--- src/rtl/vga_fifo_rd_sched_pkg.sv ---
// ---------------------------------------------------------------------------
// vga_fifo_rd_sched_pkg
// Shared definitions for the VGA FIFO read scheduler:
//   - sched_state_e : scheduler FSM states
//   - VGA_*         : default 640x480 timing (pixels / lines)
//   - sof_bit_idx() : position of the start-of-frame tag bit in a FIFO word
// ---------------------------------------------------------------------------
package vga_fifo_rd_sched_pkg;

  typedef enum logic [1:0] {
    ST_IDLE     = 2'd0,
    ST_SEEK     = 2'd1,
    ST_WAIT_SOF = 2'd2,
    ST_RUN      = 2'd3
  } sched_state_e;

  localparam int VGA_DATA_W = 24;

  localparam int VGA_H_ACT = 640;
  localparam int VGA_H_FP  = 16;
  localparam int VGA_H_SYN = 96;
  localparam int VGA_H_BP  = 48;
  localparam int VGA_V_ACT = 480;
  localparam int VGA_V_FP  = 10;
  localparam int VGA_V_SYN = 2;
  localparam int VGA_V_BP  = 33;

  // The SOF tag sits directly above the pixel bits of a FIFO word.
  function automatic int sof_bit_idx(input int data_w);
    return data_w;
  endfunction

endpackage

--- src/rtl/vga_fifo_rd_sched_if.sv ---
// ---------------------------------------------------------------------------
// vga_fifo_rd_sched_if
// First-word-fall-through FIFO read port.
//   fifo_empty    : head word invalid
//   fifo_rd_data  : head word, bit DATA_W is the SOF tag
//   fifo_rd_valid : pop, consumes the head at the clock edge
// Modports: master = reader (scheduler), slave = FIFO.
// ---------------------------------------------------------------------------
interface vga_fifo_rd_sched_if #(
  parameter int DATA_W = 24
) ();

  logic              fifo_empty;
  logic [DATA_W:0]   fifo_rd_data;
  logic              fifo_rd_valid;

  modport master (
    input  fifo_empty,
    input  fifo_rd_data,
    output fifo_rd_valid
  );

  modport slave (
    output fifo_empty,
    output fifo_rd_data,
    input  fifo_rd_valid
  );

endinterface

--- src/rtl/vga_fifo_rd_sched_timing.sv ---
// ---------------------------------------------------------------------------
// vga_timing_gen
// Horizontal / vertical raster counters and their decode.
// Ports:
//   rd_clk    : pixel clock
//   reset_rd  : asynchronous active-high reset
//   enable    : counters run while high, are forced to 0 while low
//   active    : current position is inside the visible area
//   hs_win    : current position is inside the horizontal sync window
//   vs_win    : current line is inside the vertical sync window
//   origin    : current position is (0,0)
// ---------------------------------------------------------------------------
module vga_timing_gen
  import vga_fifo_rd_sched_pkg::*;
#(
  parameter int H_ACT = VGA_H_ACT,
  parameter int H_FP  = VGA_H_FP,
  parameter int H_SYN = VGA_H_SYN,
  parameter int H_BP  = VGA_H_BP,
  parameter int V_ACT = VGA_V_ACT,
  parameter int V_FP  = VGA_V_FP,
  parameter int V_SYN = VGA_V_SYN,
  parameter int V_BP  = VGA_V_BP
) (
  input  logic rd_clk,
  input  logic reset_rd,
  input  logic enable,
  output logic active,
  output logic hs_win,
  output logic vs_win,
  output logic origin
);

  localparam int H_TOT = H_ACT + H_FP + H_SYN + H_BP;
  localparam int V_TOT = V_ACT + V_FP + V_SYN + V_BP;

  // One extra bit of headroom so the sync-window end (which equals the
  // total when the back porch is zero) is always representable.
  localparam int HW = $clog2(H_TOT + 1);
  localparam int VW = $clog2(V_TOT + 1);

  localparam logic [HW-1:0] H_LAST = HW'(H_TOT - 1);
  localparam logic [HW-1:0] H_ACTC = HW'(H_ACT);
  localparam logic [HW-1:0] H_SS   = HW'(H_ACT + H_FP);
  localparam logic [HW-1:0] H_SE   = HW'(H_ACT + H_FP + H_SYN);

  localparam logic [VW-1:0] V_LAST = VW'(V_TOT - 1);
  localparam logic [VW-1:0] V_ACTC = VW'(V_ACT);
  localparam logic [VW-1:0] V_SS   = VW'(V_ACT + V_FP);
  localparam logic [VW-1:0] V_SE   = VW'(V_ACT + V_FP + V_SYN);

  logic [HW-1:0] hcnt_q, hcnt_d;
  logic [VW-1:0] vcnt_q, vcnt_d;

  always_comb begin
    hcnt_d = hcnt_q;
    vcnt_d = vcnt_q;
    if (!enable) begin
      hcnt_d = '0;
      vcnt_d = '0;
    end else if (hcnt_q == H_LAST) begin
      hcnt_d = '0;
      vcnt_d = (vcnt_q == V_LAST) ? '0 : vcnt_q + VW'(1);
    end else begin
      hcnt_d = hcnt_q + HW'(1);
    end
  end

  always_ff @(posedge rd_clk or posedge reset_rd) begin
    if (reset_rd) begin
      hcnt_q <= '0;
      vcnt_q <= '0;
    end else begin
      hcnt_q <= hcnt_d;
      vcnt_q <= vcnt_d;
    end
  end

  assign active = (hcnt_q < H_ACTC) && (vcnt_q < V_ACTC);
  assign hs_win = (hcnt_q >= H_SS) && (hcnt_q < H_SE);
  assign vs_win = (vcnt_q >= V_SS) && (vcnt_q < V_SE);
  assign origin = (hcnt_q == '0) && (vcnt_q == '0);

endmodule

--- src/rtl/vga_fifo_rd_sched.sv ---
// ---------------------------------------------------------------------------
// vga_fifo_rd_sched
// Reads tagged pixel words from a first-word-fall-through FIFO and emits
// them on a VGA raster. A frame is only accepted when its SOF-tagged word
// lines up with raster position (0,0); any slip (underflow or tag in the
// wrong place) drops back to searching for the next SOF.
//
// Ports:
//   rd_clk, reset_rd  : pixel clock, asynchronous active-high reset
//   enable            : run request; low forces idle with counters at 0
//   fifo (master)     : FIFO read port (fifo_empty, fifo_rd_data, fifo_rd_valid)
//   hsync, vsync, de  : registered raster timing, latency 1
//   pixel             : registered pixel, 0 outside accepted frame data
//   frame_start       : pulse aligned with de of pixel (0,0) in RUN
//   underflow         : pulse, active position with FIFO empty in RUN
//   misalign          : pulse, SOF tag mismatch in RUN
//   underflow_count,
//   misalign_count    : saturating event counters
//
// Build option: VGA_SCHED_STATS_EN enables the event counters; without it
// both count ports are tied to 0.
//
// States:
//   IDLE     | enable low, counters held, nothing popped
//   SEEK     | discard untagged head words until an SOF word is at the head
//   WAIT_SOF | SOF at head, wait for raster (0,0) without popping
//   RUN      | pop one word per active pixel, checking tags
// ---------------------------------------------------------------------------
module vga_fifo_rd_sched
  import vga_fifo_rd_sched_pkg::*;
#(
  parameter int DATA_W = VGA_DATA_W,
  parameter int H_ACT  = VGA_H_ACT,
  parameter int H_FP   = VGA_H_FP,
  parameter int H_SYN  = VGA_H_SYN,
  parameter int H_BP   = VGA_H_BP,
  parameter int V_ACT  = VGA_V_ACT,
  parameter int V_FP   = VGA_V_FP,
  parameter int V_SYN  = VGA_V_SYN,
  parameter int V_BP   = VGA_V_BP,
  parameter bit HS_POL = 1'b0,
  parameter bit VS_POL = 1'b0
) (
  input  logic                rd_clk,
  input  logic                reset_rd,
  input  logic                enable,
  vga_fifo_rd_sched_if.master fifo,
  output logic                hsync,
  output logic                vsync,
  output logic                de,
  output logic [DATA_W-1:0]   pixel,
  output logic                frame_start,
  output logic                underflow,
  output logic                misalign,
  output logic [15:0]         underflow_count,
  output logic [15:0]         misalign_count
);

  localparam int SOF_BIT = sof_bit_idx(DATA_W);

  logic active, hs_win, vs_win, origin;

  vga_timing_gen #(
    .H_ACT (H_ACT),
    .H_FP  (H_FP),
    .H_SYN (H_SYN),
    .H_BP  (H_BP),
    .V_ACT (V_ACT),
    .V_FP  (V_FP),
    .V_SYN (V_SYN),
    .V_BP  (V_BP)
  ) u_timing (
    .rd_clk   (rd_clk),
    .reset_rd (reset_rd),
    .enable   (enable),
    .active   (active),
    .hs_win   (hs_win),
    .vs_win   (vs_win),
    .origin   (origin)
  );

  sched_state_e        state_q, state_d;
  logic                pop;
  logic                hsync_q, hsync_d;
  logic                vsync_q, vsync_d;
  logic                de_q, de_d;
  logic [DATA_W-1:0]   pixel_q, pixel_d;
  logic                fs_q, fs_d;
  logic                uf_q, uf_d;
  logic                ma_q, ma_d;

  logic                head_sof;
  logic [DATA_W-1:0]   head_pix;

  assign head_sof = fifo.fifo_rd_data[SOF_BIT];
  assign head_pix = fifo.fifo_rd_data[DATA_W-1:0];

  always_comb begin
    state_d = state_q;
    pop     = 1'b0;
    hsync_d = ~HS_POL;
    vsync_d = ~VS_POL;
    de_d    = 1'b0;
    pixel_d = '0;
    fs_d    = 1'b0;
    uf_d    = 1'b0;
    ma_d    = 1'b0;

    if (!enable) begin
      state_d = ST_IDLE;
    end else begin
      hsync_d = hs_win ? HS_POL : ~HS_POL;
      vsync_d = vs_win ? VS_POL : ~VS_POL;
      de_d    = active;

      case (state_q)
        ST_IDLE: begin
          state_d = ST_SEEK;
        end

        ST_SEEK: begin
          if (!fifo.fifo_empty) begin
            if (head_sof) state_d = ST_WAIT_SOF;
            else          pop     = 1'b1;
          end
        end

        // WAIT_SOF reaching (0,0) behaves as RUN in that same cycle, so the
        // SOF word is consumed as pixel (0,0) with no extra cycle of delay.
        ST_WAIT_SOF, ST_RUN: begin
          if (state_q == ST_RUN || origin) begin
            state_d = ST_RUN;
            if (active) begin
              if (fifo.fifo_empty) begin
                uf_d    = 1'b1;
                state_d = ST_SEEK;
              end else if (head_sof != origin) begin
                // Tag must be set exactly at (0,0) and clear elsewhere;
                // the offending word stays at the head for resync.
                ma_d    = 1'b1;
                state_d = ST_SEEK;
              end else begin
                pop     = 1'b1;
                pixel_d = head_pix;
                fs_d    = origin;
              end
            end
          end
        end

        default: state_d = ST_IDLE;
      endcase
    end
  end

  always_ff @(posedge rd_clk or posedge reset_rd) begin
    if (reset_rd) begin
      state_q <= ST_IDLE;
      hsync_q <= ~HS_POL;
      vsync_q <= ~VS_POL;
      de_q    <= 1'b0;
      pixel_q <= '0;
      fs_q    <= 1'b0;
      uf_q    <= 1'b0;
      ma_q    <= 1'b0;
    end else begin
      state_q <= state_d;
      hsync_q <= hsync_d;
      vsync_q <= vsync_d;
      de_q    <= de_d;
      pixel_q <= pixel_d;
      fs_q    <= fs_d;
      uf_q    <= uf_d;
      ma_q    <= ma_d;
    end
  end

  assign fifo.fifo_rd_valid = pop;
  assign hsync              = hsync_q;
  assign vsync              = vsync_q;
  assign de                 = de_q;
  assign pixel              = pixel_q;
  assign frame_start        = fs_q;
  assign underflow          = uf_q;
  assign misalign           = ma_q;

`ifdef VGA_SCHED_STATS_EN
  logic [15:0] uf_cnt_q, ma_cnt_q;

  // Counters step on the same edge that raises the matching pulse.
  always_ff @(posedge rd_clk or posedge reset_rd) begin
    if (reset_rd) begin
      uf_cnt_q <= '0;
      ma_cnt_q <= '0;
    end else begin
      if (uf_d && (uf_cnt_q != 16'hFFFF)) uf_cnt_q <= uf_cnt_q + 16'd1;
      if (ma_d && (ma_cnt_q != 16'hFFFF)) ma_cnt_q <= ma_cnt_q + 16'd1;
    end
  end

  assign underflow_count = uf_cnt_q;
  assign misalign_count  = ma_cnt_q;
`else
  assign underflow_count = 16'd0;
  assign misalign_count  = 16'd0;
`endif

endmodule

--- src/flat_wrapper.sv ---
// flat-port wrapper written by rule: the top's interface ports become plain ports
module vga_fifo_rd_sched_flat import vga_fifo_rd_sched_pkg::*;
#(
  parameter int DATA_W = VGA_DATA_W,
  parameter int H_ACT  = VGA_H_ACT,
  parameter int H_FP   = VGA_H_FP,
  parameter int H_SYN  = VGA_H_SYN,
  parameter int H_BP   = VGA_H_BP,
  parameter int V_ACT  = VGA_V_ACT,
  parameter int V_FP   = VGA_V_FP,
  parameter int V_SYN  = VGA_V_SYN,
  parameter int V_BP   = VGA_V_BP,
  parameter bit HS_POL = 1'b0,
  parameter bit VS_POL = 1'b0
)
  (rd_clk, reset_rd, enable, hsync, vsync, de, pixel, frame_start, underflow, misalign, underflow_count, misalign_count, fifo_fifo_empty, fifo_fifo_rd_data, fifo_fifo_rd_valid);
  vga_fifo_rd_sched_if #(.DATA_W(DATA_W)) fifo_i ();
  input  logic rd_clk;
  input  logic reset_rd;
  input  logic enable;
  output logic hsync;
  output logic vsync;
  output logic de;
  output logic [DATA_W-1:0] pixel;
  output logic frame_start;
  output logic underflow;
  output logic misalign;
  output logic [15:0] underflow_count;
  output logic [15:0] misalign_count;
  input wire logic [$bits(fifo_i.fifo_empty)-1:0] fifo_fifo_empty;
  input wire logic [$bits(fifo_i.fifo_rd_data)-1:0] fifo_fifo_rd_data;
  output wire logic [$bits(fifo_i.fifo_rd_valid)-1:0] fifo_fifo_rd_valid;
  assign fifo_i.fifo_empty = fifo_fifo_empty;
  assign fifo_i.fifo_rd_data = fifo_fifo_rd_data;
  assign fifo_fifo_rd_valid = fifo_i.fifo_rd_valid;
  vga_fifo_rd_sched #(.DATA_W(DATA_W), .H_ACT(H_ACT), .H_FP(H_FP), .H_SYN(H_SYN), .H_BP(H_BP), .V_ACT(V_ACT), .V_FP(V_FP), .V_SYN(V_SYN), .V_BP(V_BP), .HS_POL(HS_POL), .VS_POL(VS_POL)) u_core (.rd_clk(rd_clk), .reset_rd(reset_rd), .enable(enable), .fifo(fifo_i), .hsync(hsync), .vsync(vsync), .de(de), .pixel(pixel), .frame_start(frame_start), .underflow(underflow), .misalign(misalign), .underflow_count(underflow_count), .misalign_count(misalign_count));
endmodule
--- config.mk ---
export PLATFORM = asap7
export DESIGN_NAME = vga_fifo_rd_sched_flat
export DESIGN_NICKNAME = d
export VERILOG_FILES = /design/src/rtl/vga_fifo_rd_sched_pkg.sv /design/src/rtl/vga_fifo_rd_sched_if.sv /design/src/rtl/vga_fifo_rd_sched_timing.sv /design/src/rtl/vga_fifo_rd_sched.sv /design/src/flat_wrapper.sv
export SDC_FILE = /design/constraint.sdc
export NUM_CORES = 1
export LEC_CHECK = 0
export BUFFER_PORTS_ARGS = -buffer_cell BUFx2_ASAP7_75t_R
export CELL_PAD_IN_SITES_DETAIL_PLACEMENT = 1
export CELL_PAD_IN_SITES_GLOBAL_PLACEMENT = 2
export CORE_MARGIN = 1
export CORE_UTILIZATION = 36
export CORNER = BC
export CTS_CLUSTER_DIAMETER = 50
export DETAILED_ROUTE_END_ITERATION = 12
export MAX_ROUTING_LAYER = M5
export PLACE_DENSITY = 0.92
export SYNTH_ARGS = -nofsm -noshare
export SYNTH_HDL_FRONTEND = slang
export SYNTH_SLANG_ARGS = --single-unit
--- constraint.sdc ---
# times in ps, capacitances in fF
create_clock -name rd_clk -period 528 [get_ports rd_clk]
set_input_delay 26.4 -clock rd_clk [delete_from_list [all_inputs] [get_ports rd_clk]]
set_output_delay 26.4 -clock rd_clk [all_outputs]
set_load 1 [all_outputs]
==> results.sh, run 1 <==
export IMPL_hold_path_depth=3
export IMPL_power_frac_clock_pct=37.2
export IMPL_status="finished clean"
export IMPL_p_int_uw=126
export IMPL_synth_area_um2=38.1
export IMPL_final_cell_count_no_fill=501
export IMPL_worstRegToRegCells=5
export IMPL_ys_seq_elements=52
export IMPL_clock_latency_ps=43
export IMPL_crit_type="reg -> out"
export IMPL_placedCellCount=444
export IMPL_maxSlewHeadroom_pct=42.2
export IMPL_grt_max_degree=31
export IMPL_track_usage_pct=9.07
export IMPL_wire_per_inst_um=1.73
export IMPL_m2_usage_pct=15.0
export IMPL_clockBufferDepth=2
export IMPL_clk_pin_slew_ps=36
export IMPL_post_cts_repair_setup_buffers=0
export IMPL_num_vias=2841
export IMPL_critPathCapture="fifo_fifo_rd_valid"
export IMPL_ys_warn_count=1
export IMPL_grtUsagem4_pct=2.18
export IMPL_start_util_pct=37.4
export IMPL_report_final_slew_viol_count=0
export IMPL_pin_count=92
export IMPL_place_congestion=0.577
export IMPL_power_share_switching_pct=36.6
export IMPL_post_drt_via_cell_ratio=5.67
export IMPL_cts_tree="built"
export IMPL_synth_cell_type_count=29
export IMPL_power_switching_uw=72.8
export IMPL_skew_ps=4.20
export IMPL_avgSynthCellArea_um2=0.140
export IMPL_p_comb_share_pct=18.8
export IMPL_ant_nets=0
export IMPL_cts_htree_levels=2
export IMPL_first_iter_violations=68
export IMPL_r2r_end="u_core.u_timing.vcnt_q[3]"
export IMPL_n_antenna_cell=0
export IMPL_finalCritPeriodShare_pct=57.2
export IMPL_port_buffers=59
export IMPL_core_um2=102
export IMPL_p_total_uw=199
export IMPL_synth_ff_type="DFFASRHQNx1"
export IMPL_multi_input_area_um2=13.0
export IMPL_drt_pass1_iterations=3
export IMPL_r2r_setup_slack_ps=283
export IMPL_fmax_mhz=3310
export IMPL_num_nets_final=455
export IMPL_finalHoldViolations=0
export IMPL_crit_path_start_kind="flip-flop"
export IMPL_yosys_top_cells_area="DFFASRHQNx1 (52%), AND3x1 (8.7%), BUFx2 (7.5%), INVx1 (5.1%), AND4x1 (3.2%)"
export IMPL_seq_area_um2=19.7
export IMPL_hold_buffers=43
export IMPL_die_area_um2=151
export IMPL_syn_inst=272
export IMPL_yosysMostFrequentCell="DFFASRHQNx1"
export IMPL_seq_area_frac_synth_pct=51.8
export IMPL_ir_worst_vdd_mv=1.61
export IMPL_setup_violations=0
export IMPL_required_ps=502
export IMPL_reg2reg_from="u_core.u_timing.hcnt_q[0]"
export IMPL_synth_top_area_share_pct=51.8
export IMPL_p_per_area_nw_per_um2=4050
export IMPL_use_m3_pct=14.8
export IMPL_leakage_nw=21.5
export IMPL_numCtsBuffers=5
export IMPL_area_growth_syn_to_layout_pct=29.1
export IMPL_layout_drive_gt1_share_pct=33.7
export IMPL_hold_class="in -> reg"
export IMPL_die_h_um=12.3
export IMPL_crit_start="u_core.u_timing.hcnt_q[0]"
export IMPL_hpwl_um=596
export IMPL_ys_top_cells_by_count="DFFASRHQNx1 (52), INVx1 (44), BUFx2 (39)"
export IMPL_die_w_um=12.3
export IMPL_clock_sinks=52
export IMPL_p_seq_share_pct=44.0
export IMPL_grt_overflow_total=0
export IMPL_drt_wl_total_um=865
export IMPL_rsz0062_at_grt="false"
export IMPL_arrival_ps=276
export IMPL_top_usage_layer="M2"
export IMPL_cts_resized=0
export IMPL_root_buffer="BUFx2"
export IMPL_drc_errors=0
export IMPL_n_fill_cell=724
export IMPL_period_needed_ps=302
export IMPL_cap_violations=0
export IMPL_yosys_area_top_type="DFFASRHQNx1"
export IMPL_grt_pass1_wl_um=1380
export IMPL_async_reset_ff_share_pct=100
export IMPL_grt_pass1_vias=2805
export IMPL_tightest_slew_ps=185
export IMPL_fin_tns_setup_ps=0
export IMPL_cp_end_kind="output port"
export IMPL_rows=37
export IMPL_crit_fanout=25
==> power by group through the flow <==
stage	sequential, mW	combinational (mW)	clock, mW
after floorplan	0.0902	0.0277	0
after global placement	0.0903	0.0286	0
after detailed placement	0.0904	0.0287	0
after CTS	0.0875	0.0358	0.0752
after global routing	0.0877	0.0400	0.0796
final	0.0875	0.0374	0.0739
==> cells by family (layout without fill, tap and decap cells) <==
group                  count (synthesis)  after routing  share of synthesized area [%]
AO/OA/AOI/OAI                         19             19                           6.05
XOR/XNOR                               4              4                           1.68
buffers and inverters                 88            161                           13.8
flip-flops                            52             52                           51.8
other                                  2             84                          0.230
AND/OR/NAND/NOR                      107            107                           26.5
==> area by class of cell <==
class,count,share of cell area (%)
multi-input cells,130,26.5
inverters,44,3.91
flip-flops and latches,52,40.1
clock buffers,6,1.10
well taps,74,4.39
repair buffers,109,16.2
clock inverters,2,0.356
tie cells,84,7.47
==> placed cells by master, fill, tap and decap left out, types with 2 or more instances in the layout <==
cell         count
AND4x1          12
AO221x1          2
BUFx2          113
TIEHIx1         52
NAND2x1          9
OAI21x1          7
NOR2x1           5
AO21x1           2
AND5x1           3
OR2x2            4
TIELOx1         32
OR4x1            5
INVx1           44
OA21x2           2
AOI21x1          2
OR5x1            3
AND2x2          10
NAND3x1          2
DFFASRHQNx1     52
OR3x1           13
AND3x1          38
XOR2x2           4
OA211x2          3
==> worst max-delay path: stages (launching register included) <==
cell and delay (ps):
DFFASRHQNx1 60, AND4x1 27, AND4x2 32, AND4x1 28
AO31x2 46, AO21x1 21, BUFx2 14
==> how the worst min path moves through the flow <==
stage                           from                to
2_1_floorplan   fifo_fifo_rd_data[0]   u_core.pixel[0]
3_3_place_gp    fifo_fifo_rd_data[0]   u_core.pixel[0]
3_5_place_dp   fifo_fifo_rd_data[16]  u_core.pixel[16]
4_1_cts         fifo_fifo_rd_data[8]   u_core.pixel[8]
5_1_grt              fifo_fifo_empty  u_core.underflow
6_report             fifo_fifo_empty  u_core.underflow
==> sequential cells by signal, summed over array words and instances, names as in the netlist <==
name                    cells
u_core.pixel               24
u_core.u_timing.vcnt_q     10
u_core.de                   1
u_core.u_timing.hcnt_q     10
u_core.frame_start          1
u_core.vsync                1
u_core.underflow            1
u_core.hsync                1
u_core.misalign             1
u_core.state_q              2
==> metrics by stage <==
step	cell area [µm²]	util (%)	worst slack [ps]	hold WS, ps
after floorplan	41.7	-	305	25.2
after global placement	44.9	44.0	282	37.1
after detailed placement	44.9	44.0	279	37.2
after CTS	48.7	47.8	227	0.0602
after global routing	49.2	48.2	215	2.84
final	49.2	48.2	226	6.23
==> layer usage <==
layer | wire, µm | vias up
M7 | 0 | -
M1 | - | 1083
M4 | 64 | 55
M3 | 436 | 159
M5 | 34 | 0
M2 | 329 | 1544
M6 | 0 | 0
Note: power is estimated with default switching activity, not from simulation.
==> run 2: changes to the inputs <==
--- a/config.mk
+++ b/config.mk
@@ -9,12 +9,12 @@
 export CELL_PAD_IN_SITES_DETAIL_PLACEMENT = 1
 export CELL_PAD_IN_SITES_GLOBAL_PLACEMENT = 2
 export CORE_MARGIN = 1
-export CORE_UTILIZATION = 36
+export CORE_UTILIZATION = 30
 export CORNER = BC
 export CTS_CLUSTER_DIAMETER = 50
 export DETAILED_ROUTE_END_ITERATION = 12
 export MAX_ROUTING_LAYER = M5
-export PLACE_DENSITY = 0.92
+export PLACE_DENSITY = 0.83
 export SYNTH_ARGS = -nofsm -noshare
 export SYNTH_HDL_FRONTEND = slang
 export SYNTH_SLANG_ARGS = --single-unit
==> constraint.sdc (replaced) <==
# times in ps, capacitances in fF
create_clock -name rd_clk -period 250 [get_ports rd_clk]
set_input_delay 12.5 -clock rd_clk [delete_from_list [all_inputs] [get_ports rd_clk]]
set_output_delay 12.5 -clock rd_clk [all_outputs]
set_load 1 [all_outputs]
==> run 2 against run 1 <==
Net effect: clock-buffer cell count down 1; combinational power up 140%; hold slack worse by 0.30 ps; largest power group unchanged; flip-flop and latch count unchanged; global-route usage down 0.60 points; largest cell class unchanged; critical path type unchanged; first-iteration DRC count up 2.9%; register-to-register slack worse by 270 ps.
==> results.sh, run 2 (synthesis results as in run 1) <==
export IMPL_cp_slowest_cell="DFFASRHQNx1"
export IMPL_report_final_slew_viol_count=0
export IMPL_worstRegToRegCells=6
export IMPL_top_usage_layer="M3"
export IMPL_final_cell_count_no_fill=555
export IMPL_cts_htree_levels=2
export IMPL_first_iter_violations=70
export IMPL_place_congestion=0.566
export IMPL_finalHoldViolations=0
export IMPL_setup_slack_ps=5.75
export IMPL_die_w_um=13.3
export IMPL_arrival_ps=232
export IMPL_maxSlewHeadroom_pct=63.2
export IMPL_start_util_pct=30.6
export IMPL_rsz0062_at_grt="true"
export IMPL_ant_nets=0
export IMPL_path_cells="AND4x1 > AND4x2 > AND4x1 > AO31x2 > AO21x1 > BUFx3"
export IMPL_whs_ps=5.92
export IMPL_post_route_util_pct=42.7
export IMPL_die_h_um=13.3
export IMPL_tightest_slew_ps=118
export IMPL_grt_overflow_total=0
export IMPL_crit_path_start_kind="flip-flop"
export IMPL_crit_path_frequent_cell="AND4x1"
export IMPL_track_usage_pct=8.47
export IMPL_p_per_area_nw_per_um2=8030
export IMPL_wire_per_inst_um=1.66
export IMPL_cap_violations=0
export IMPL_fmax_mhz=4090
export IMPL_drt_pass1_iterations=3
export IMPL_p_total_uw=427
export IMPL_placed_area_um2=46.0
export IMPL_drt_wl_total_um=919
export IMPL_pin_count=92
export IMPL_grt_pass1_vias=3021
export IMPL_grtUsagem4_pct=1.89
export IMPL_hold_class="in -> async"
export IMPL_crit_fanout=4
export IMPL_leakage_nw=25.7
export IMPL_num_nets_final=502
export IMPL_required_ps=238
export IMPL_finalCritPeriodShare_pct=97.7
export IMPL_root_buffer="BUFx4"
export IMPL_use_m3_pct=14.2
export IMPL_port_buffers=59
export IMPL_skew_ps=2.88
export IMPL_post_drt_via_cell_ratio=5.36
export IMPL_crit_path_max_incr_delay_ps=48
export IMPL_final_common_cell="BUFx2"
export IMPL_final_cell_mix="BUFx2 (135), DFFASRHQNx1 (52), TIEHIx1 (52)"
export IMPL_clock_latency_ps=44
export IMPL_final_area_um2=53.1
export IMPL_clock_sinks=52
export IMPL_hpwl_um=619
export IMPL_fin_tns_setup_ps=0
export IMPL_clk_pin_slew_ps=21
export IMPL_placedCellCount=462
export IMPL_rows=41
export IMPL_pre_cts_ws_ps=22.1
export IMPL_grt_max_degree=27
export IMPL_ir_worst_vdd_mv=4.59
export IMPL_area_growth_syn_to_layout_pct=39.5
export IMPL_clockBufferDepth=2
export IMPL_grt_pass1_wl_um=1490
export IMPL_period_needed_ps=244
export IMPL_drc_errors=0
export IMPL_n_antenna_cell=0
export IMPL_cp_end_kind="output port"
export IMPL_core_um2=124
export IMPL_crit_type="reg -> out"
export IMPL_n_fill_cell=832
export IMPL_largest_reg_flops=24
export IMPL_layout_drive_gt1_share_pct=40.2
export IMPL_die_area_um2=176
export IMPL_status="finished clean"
export IMPL_setup_violations=0
export IMPL_cts_tree="built"
export IMPL_m2_usage_pct=13.7
export IMPL_numCtsBuffers=5
export IMPL_num_vias=2976
[run 2: cell types whose count changed in the layout (fill, tap and decap cells not counted)]
| cell | change |
|---|---|
| BUFx2 | +22 |
| BUFx3 | +19 |
| BUFx4 | +5 |
| BUFx6f | +1 |
| BUFx8 | -1 |
| INVx3 | +1 |
| INVx5 | -1 |
[run 2: cell type report]
cell class	instances	area [µm²]	share of cell area, %
timing repair buffer	156	11.7	22.1
inverter	44	1.92	3.62
clock inverter	2	0.146	0.274
tap	82	2.39	4.50
tie	84	3.67	6.92
clock buffer	5	0.510	0.961
multi-input combinational	130	13.0	24.5
sequential	52	19.7	37.1
[run 2: where the power goes]
group	switching (mW)	internal [mW]	leakage [nW]
registers	0.00244	0.181	5.29
clock network	0.100	0.0529	0.478
logic	0.0494	0.0404	20.0
[run 2: worst paths after layout]
kind                                      startpoint                         to  slack [ps]
max                        u_core.u_timing.hcnt_q[0]         fifo_fifo_rd_valid           6
min reg2reg                        u_core.state_q[1]          u_core.state_q[0]          53
min in group rd_clk                           enable          u_core.state_q[1]           6
min                                         reset_rd  u_core.u_timing.hcnt_q[7]           6
max in group asynchronous                   reset_rd            u_core.pixel[3]         177
max reg2reg                u_core.u_timing.hcnt_q[4]  u_core.u_timing.vcnt_q[8]          12
[run 2: what timing repair did]
action | CTS | global route
setup buffers | 5 | 4
endpoints found under the setup margin | 1 | 1
resized for setup | 0 | 1
hold endpoints to repair | 39 | 0
gates cloned | 0 | 0
pin swaps | 0 | 2
hold buffers | 77 | 0
[run 2: worst max-delay path: cells and delay by family, from the launching register on]
kind                   cells  cell delay, ps
and+or+nand+nor            3              86
DFF                        1              48
AOI/OAI and AO/OA          2              38
buffers and inverters      1              13
[run 2: metal layers]
metal | vias up | wire, µm
M2 | 1589 | 349
M4 | 46 | 63
M1 | 1176 | -
M6 | 0 | 0
M3 | 165 | 474
M5 | 0 | 32
M7 | - | 0
==> run 3: changes to the inputs <==
--- a/config.mk
+++ b/config.mk
@@ -9,12 +9,12 @@
 export CELL_PAD_IN_SITES_DETAIL_PLACEMENT = 1
 export CELL_PAD_IN_SITES_GLOBAL_PLACEMENT = 2
 export CORE_MARGIN = 1
-export CORE_UTILIZATION = 30
+export CORE_UTILIZATION = 33
 export CORNER = BC
 export CTS_CLUSTER_DIAMETER = 50
 export DETAILED_ROUTE_END_ITERATION = 12
 export MAX_ROUTING_LAYER = M5
-export PLACE_DENSITY = 0.83
+export PLACE_DENSITY = 0.86
 export SYNTH_ARGS = -nofsm -noshare
 export SYNTH_HDL_FRONTEND = slang
 export SYNTH_SLANG_ARGS = --single-unit
==> constraint.sdc (replaced) <==
# times in ps, capacitances in fF
create_clock -name rd_clk -period 255 [get_ports rd_clk]
set_input_delay 12.75 -clock rd_clk [delete_from_list [all_inputs] [get_ports rd_clk]]
set_output_delay 12.75 -clock rd_clk [all_outputs]
set_load 1 [all_outputs]
==> run 3 against run 2 <==
Net effect: cell count fell by 0.54%; hold slack worse by 3.9 ps; flip-flop and latch count is the same; critical path depth unchanged; via count up 6.8%; critical path type unchanged; first-iteration DRC count decreased by 1.4%; worst setup slack gained 1.1 ps; global-route usage increased by 1.1 points; highest routed layer unchanged; routed wire length rose by 7.8%.
==> results.sh, run 3 (synthesis results as in run 1) <==
export IMPL_finalHoldViolations=0
export IMPL_num_nets_final=502
export IMPL_cts_htree_levels=2
export IMPL_crit_type="reg -> out"
export IMPL_clock_sinks=52
export IMPL_n_antenna_cell=0
export IMPL_layout_drive_gt1_share_pct=41.1
export IMPL_first_iter_violations=69
export IMPL_num_vias=3177
export IMPL_grt_overflow_total=0
export IMPL_rows=39
export IMPL_grt_pass1_wl_um=1540
export IMPL_numCtsBuffers=5
export IMPL_cts_tree="built"
export IMPL_finalCritPeriodShare_pct=97.3
export IMPL_pre_cts_ws_ps=20.9
export IMPL_die_w_um=12.7
export IMPL_ant_nets=0
export IMPL_area_growth_syn_to_layout_pct=40.3
export IMPL_post_drt_via_cell_ratio=5.76
export IMPL_core_um2=113
export IMPL_fin_tns_setup_ps=0
export IMPL_fmax_mhz=4030
export IMPL_setup_slack_ps=6.84
export IMPL_hpwl_um=621
export IMPL_port_buffers=59
export IMPL_skew_ps=3.06
export IMPL_p_comb_share_pct=19.5
export IMPL_drt_pass1_iterations=2
export IMPL_tightest_slew_ps=79.7
export IMPL_pin_count=92
export IMPL_ir_worst_vdd_mv=4.05
export IMPL_hold_class="in -> async"
export IMPL_p_per_area_nw_per_um2=8450
export IMPL_rsz0062_at_grt="false"
export IMPL_root_buffer="BUFx4"
export IMPL_period_needed_ps=248
export IMPL_required_ps=242
export IMPL_clockBufferDepth=2
export IMPL_die_h_um=12.7
export IMPL_clock_latency_ps=44
export IMPL_largest_reg_flops=24
export IMPL_maxSlewHeadroom_pct=75.1
export IMPL_power_switching_uw=157
export IMPL_setup_violations=0
export IMPL_die_area_um2=162
export IMPL_p_total_uw=451
export IMPL_power_share_switching_pct=34.8
export IMPL_final_cell_mix="BUFx2 (137), DFFASRHQNx1 (52), TIEHIx1 (52)"
export IMPL_start_util_pct=33.8
export IMPL_p_int_uw=294
export IMPL_final_common_cell="BUFx2"
export IMPL_report_final_slew_viol_count=0
export IMPL_arrival_ps=235
export IMPL_cp_end_kind="output port"
export IMPL_place_congestion=0.559
export IMPL_crit_fanout=5
export IMPL_grt_pass1_vias=3073
export IMPL_track_usage_pct=9.52
export IMPL_crit_path_start_kind="flip-flop"
export IMPL_p_seq_share_pct=39.8
export IMPL_drc_errors=0
export IMPL_cap_violations=0
export IMPL_leakage_nw=26.1
export IMPL_clk_pin_slew_ps=23
export IMPL_status="finished clean"
export IMPL_post_route_util_pct=47.4
export IMPL_drt_wl_total_um=991
export IMPL_wire_per_inst_um=1.80
export IMPL_power_frac_clock_pct=40.7
export IMPL_grt_max_degree=28
[run 3: through the flow]
| stage | cells | hold slack (ps) | area (µm²) |
|---|---|---|---|
| final | 552 | 2.04 | 53.4 |
| after global routing | 552 | 3.01 | 53.4 |
| after CTS | 546 | 1.69 | 52.8 |
| after detailed placement | 457 | 23.6 | 45.8 |
| after global placement | 457 | 23.4 | 45.8 |
| after floorplan | 354 | 11.5 | 41.7 |
[run 3: power groups by stage]
stage / Sequential, mW / Combinational (mW) / Clock, mW
after detailed placement: 0.187 / 0.0602 / 0
after global placement: 0.187 / 0.0598 / 0
after CTS: 0.181 / 0.0834 / 0.186
after floorplan: 0.187 / 0.0574 / 0
final: 0.180 / 0.0878 / 0.184
after global routing: 0.180 / 0.0930 / 0.194
[run 3: layout make-up]
cell class,count,area (µm²)
fillers,782,59.2
well taps,78,2.27
tie cells,84,3.67
repair buffers,155,11.6
inverters,44,1.92
clock buffers,6,0.744
clock inverters,2,0.160
multi-input cells,131,13.3
flip-flops and latches,52,19.7
[run 3: repair_timing]
item                                    CTS  global route
gates cloned                              1             1
hold buffers                             77             0
setup buffers                             3             5
endpoints found under the setup margin    1             1
resized for setup                         2             5
endpoints found under the hold margin    85             0
[run 3: metal layers]
layer	wire, µm	global-route usage, %	vias to the layer above
M3	514	15.8	190
M6	0	-	0
M1	-	-	1180
M4	75	1.86	43
M7	0	-	-
M5	32	2.17	0
M2	368	15.7	1764
[run 3: final timing paths]
check                                                from                         to  slack (ps)  depth (start not counted)
worst min register to register  u_core.u_timing.vcnt_q[7]  u_core.u_timing.vcnt_q[7]          55                          2
max in group asynchronous                        reset_rd               u_core.vsync         211                          4
worst min-delay path                             reset_rd           u_core.pixel[11]           2                          4
worst max-delay path            u_core.u_timing.hcnt_q[4]         fifo_fifo_rd_valid           7                          6
min in group rd_clk                                enable  u_core.u_timing.hcnt_q[2]           3                          3
worst max register to register  u_core.u_timing.hcnt_q[4]            u_core.pixel[9]          22                          7
[run 3: critical path: stages (launching register included)]
cell and delay [ps]:
DFFASRHQNx1 56, AND4x1 27, AND3x2 27, AND4x2 31, AO31x2 22, AO21x1 14
BUFx2 13
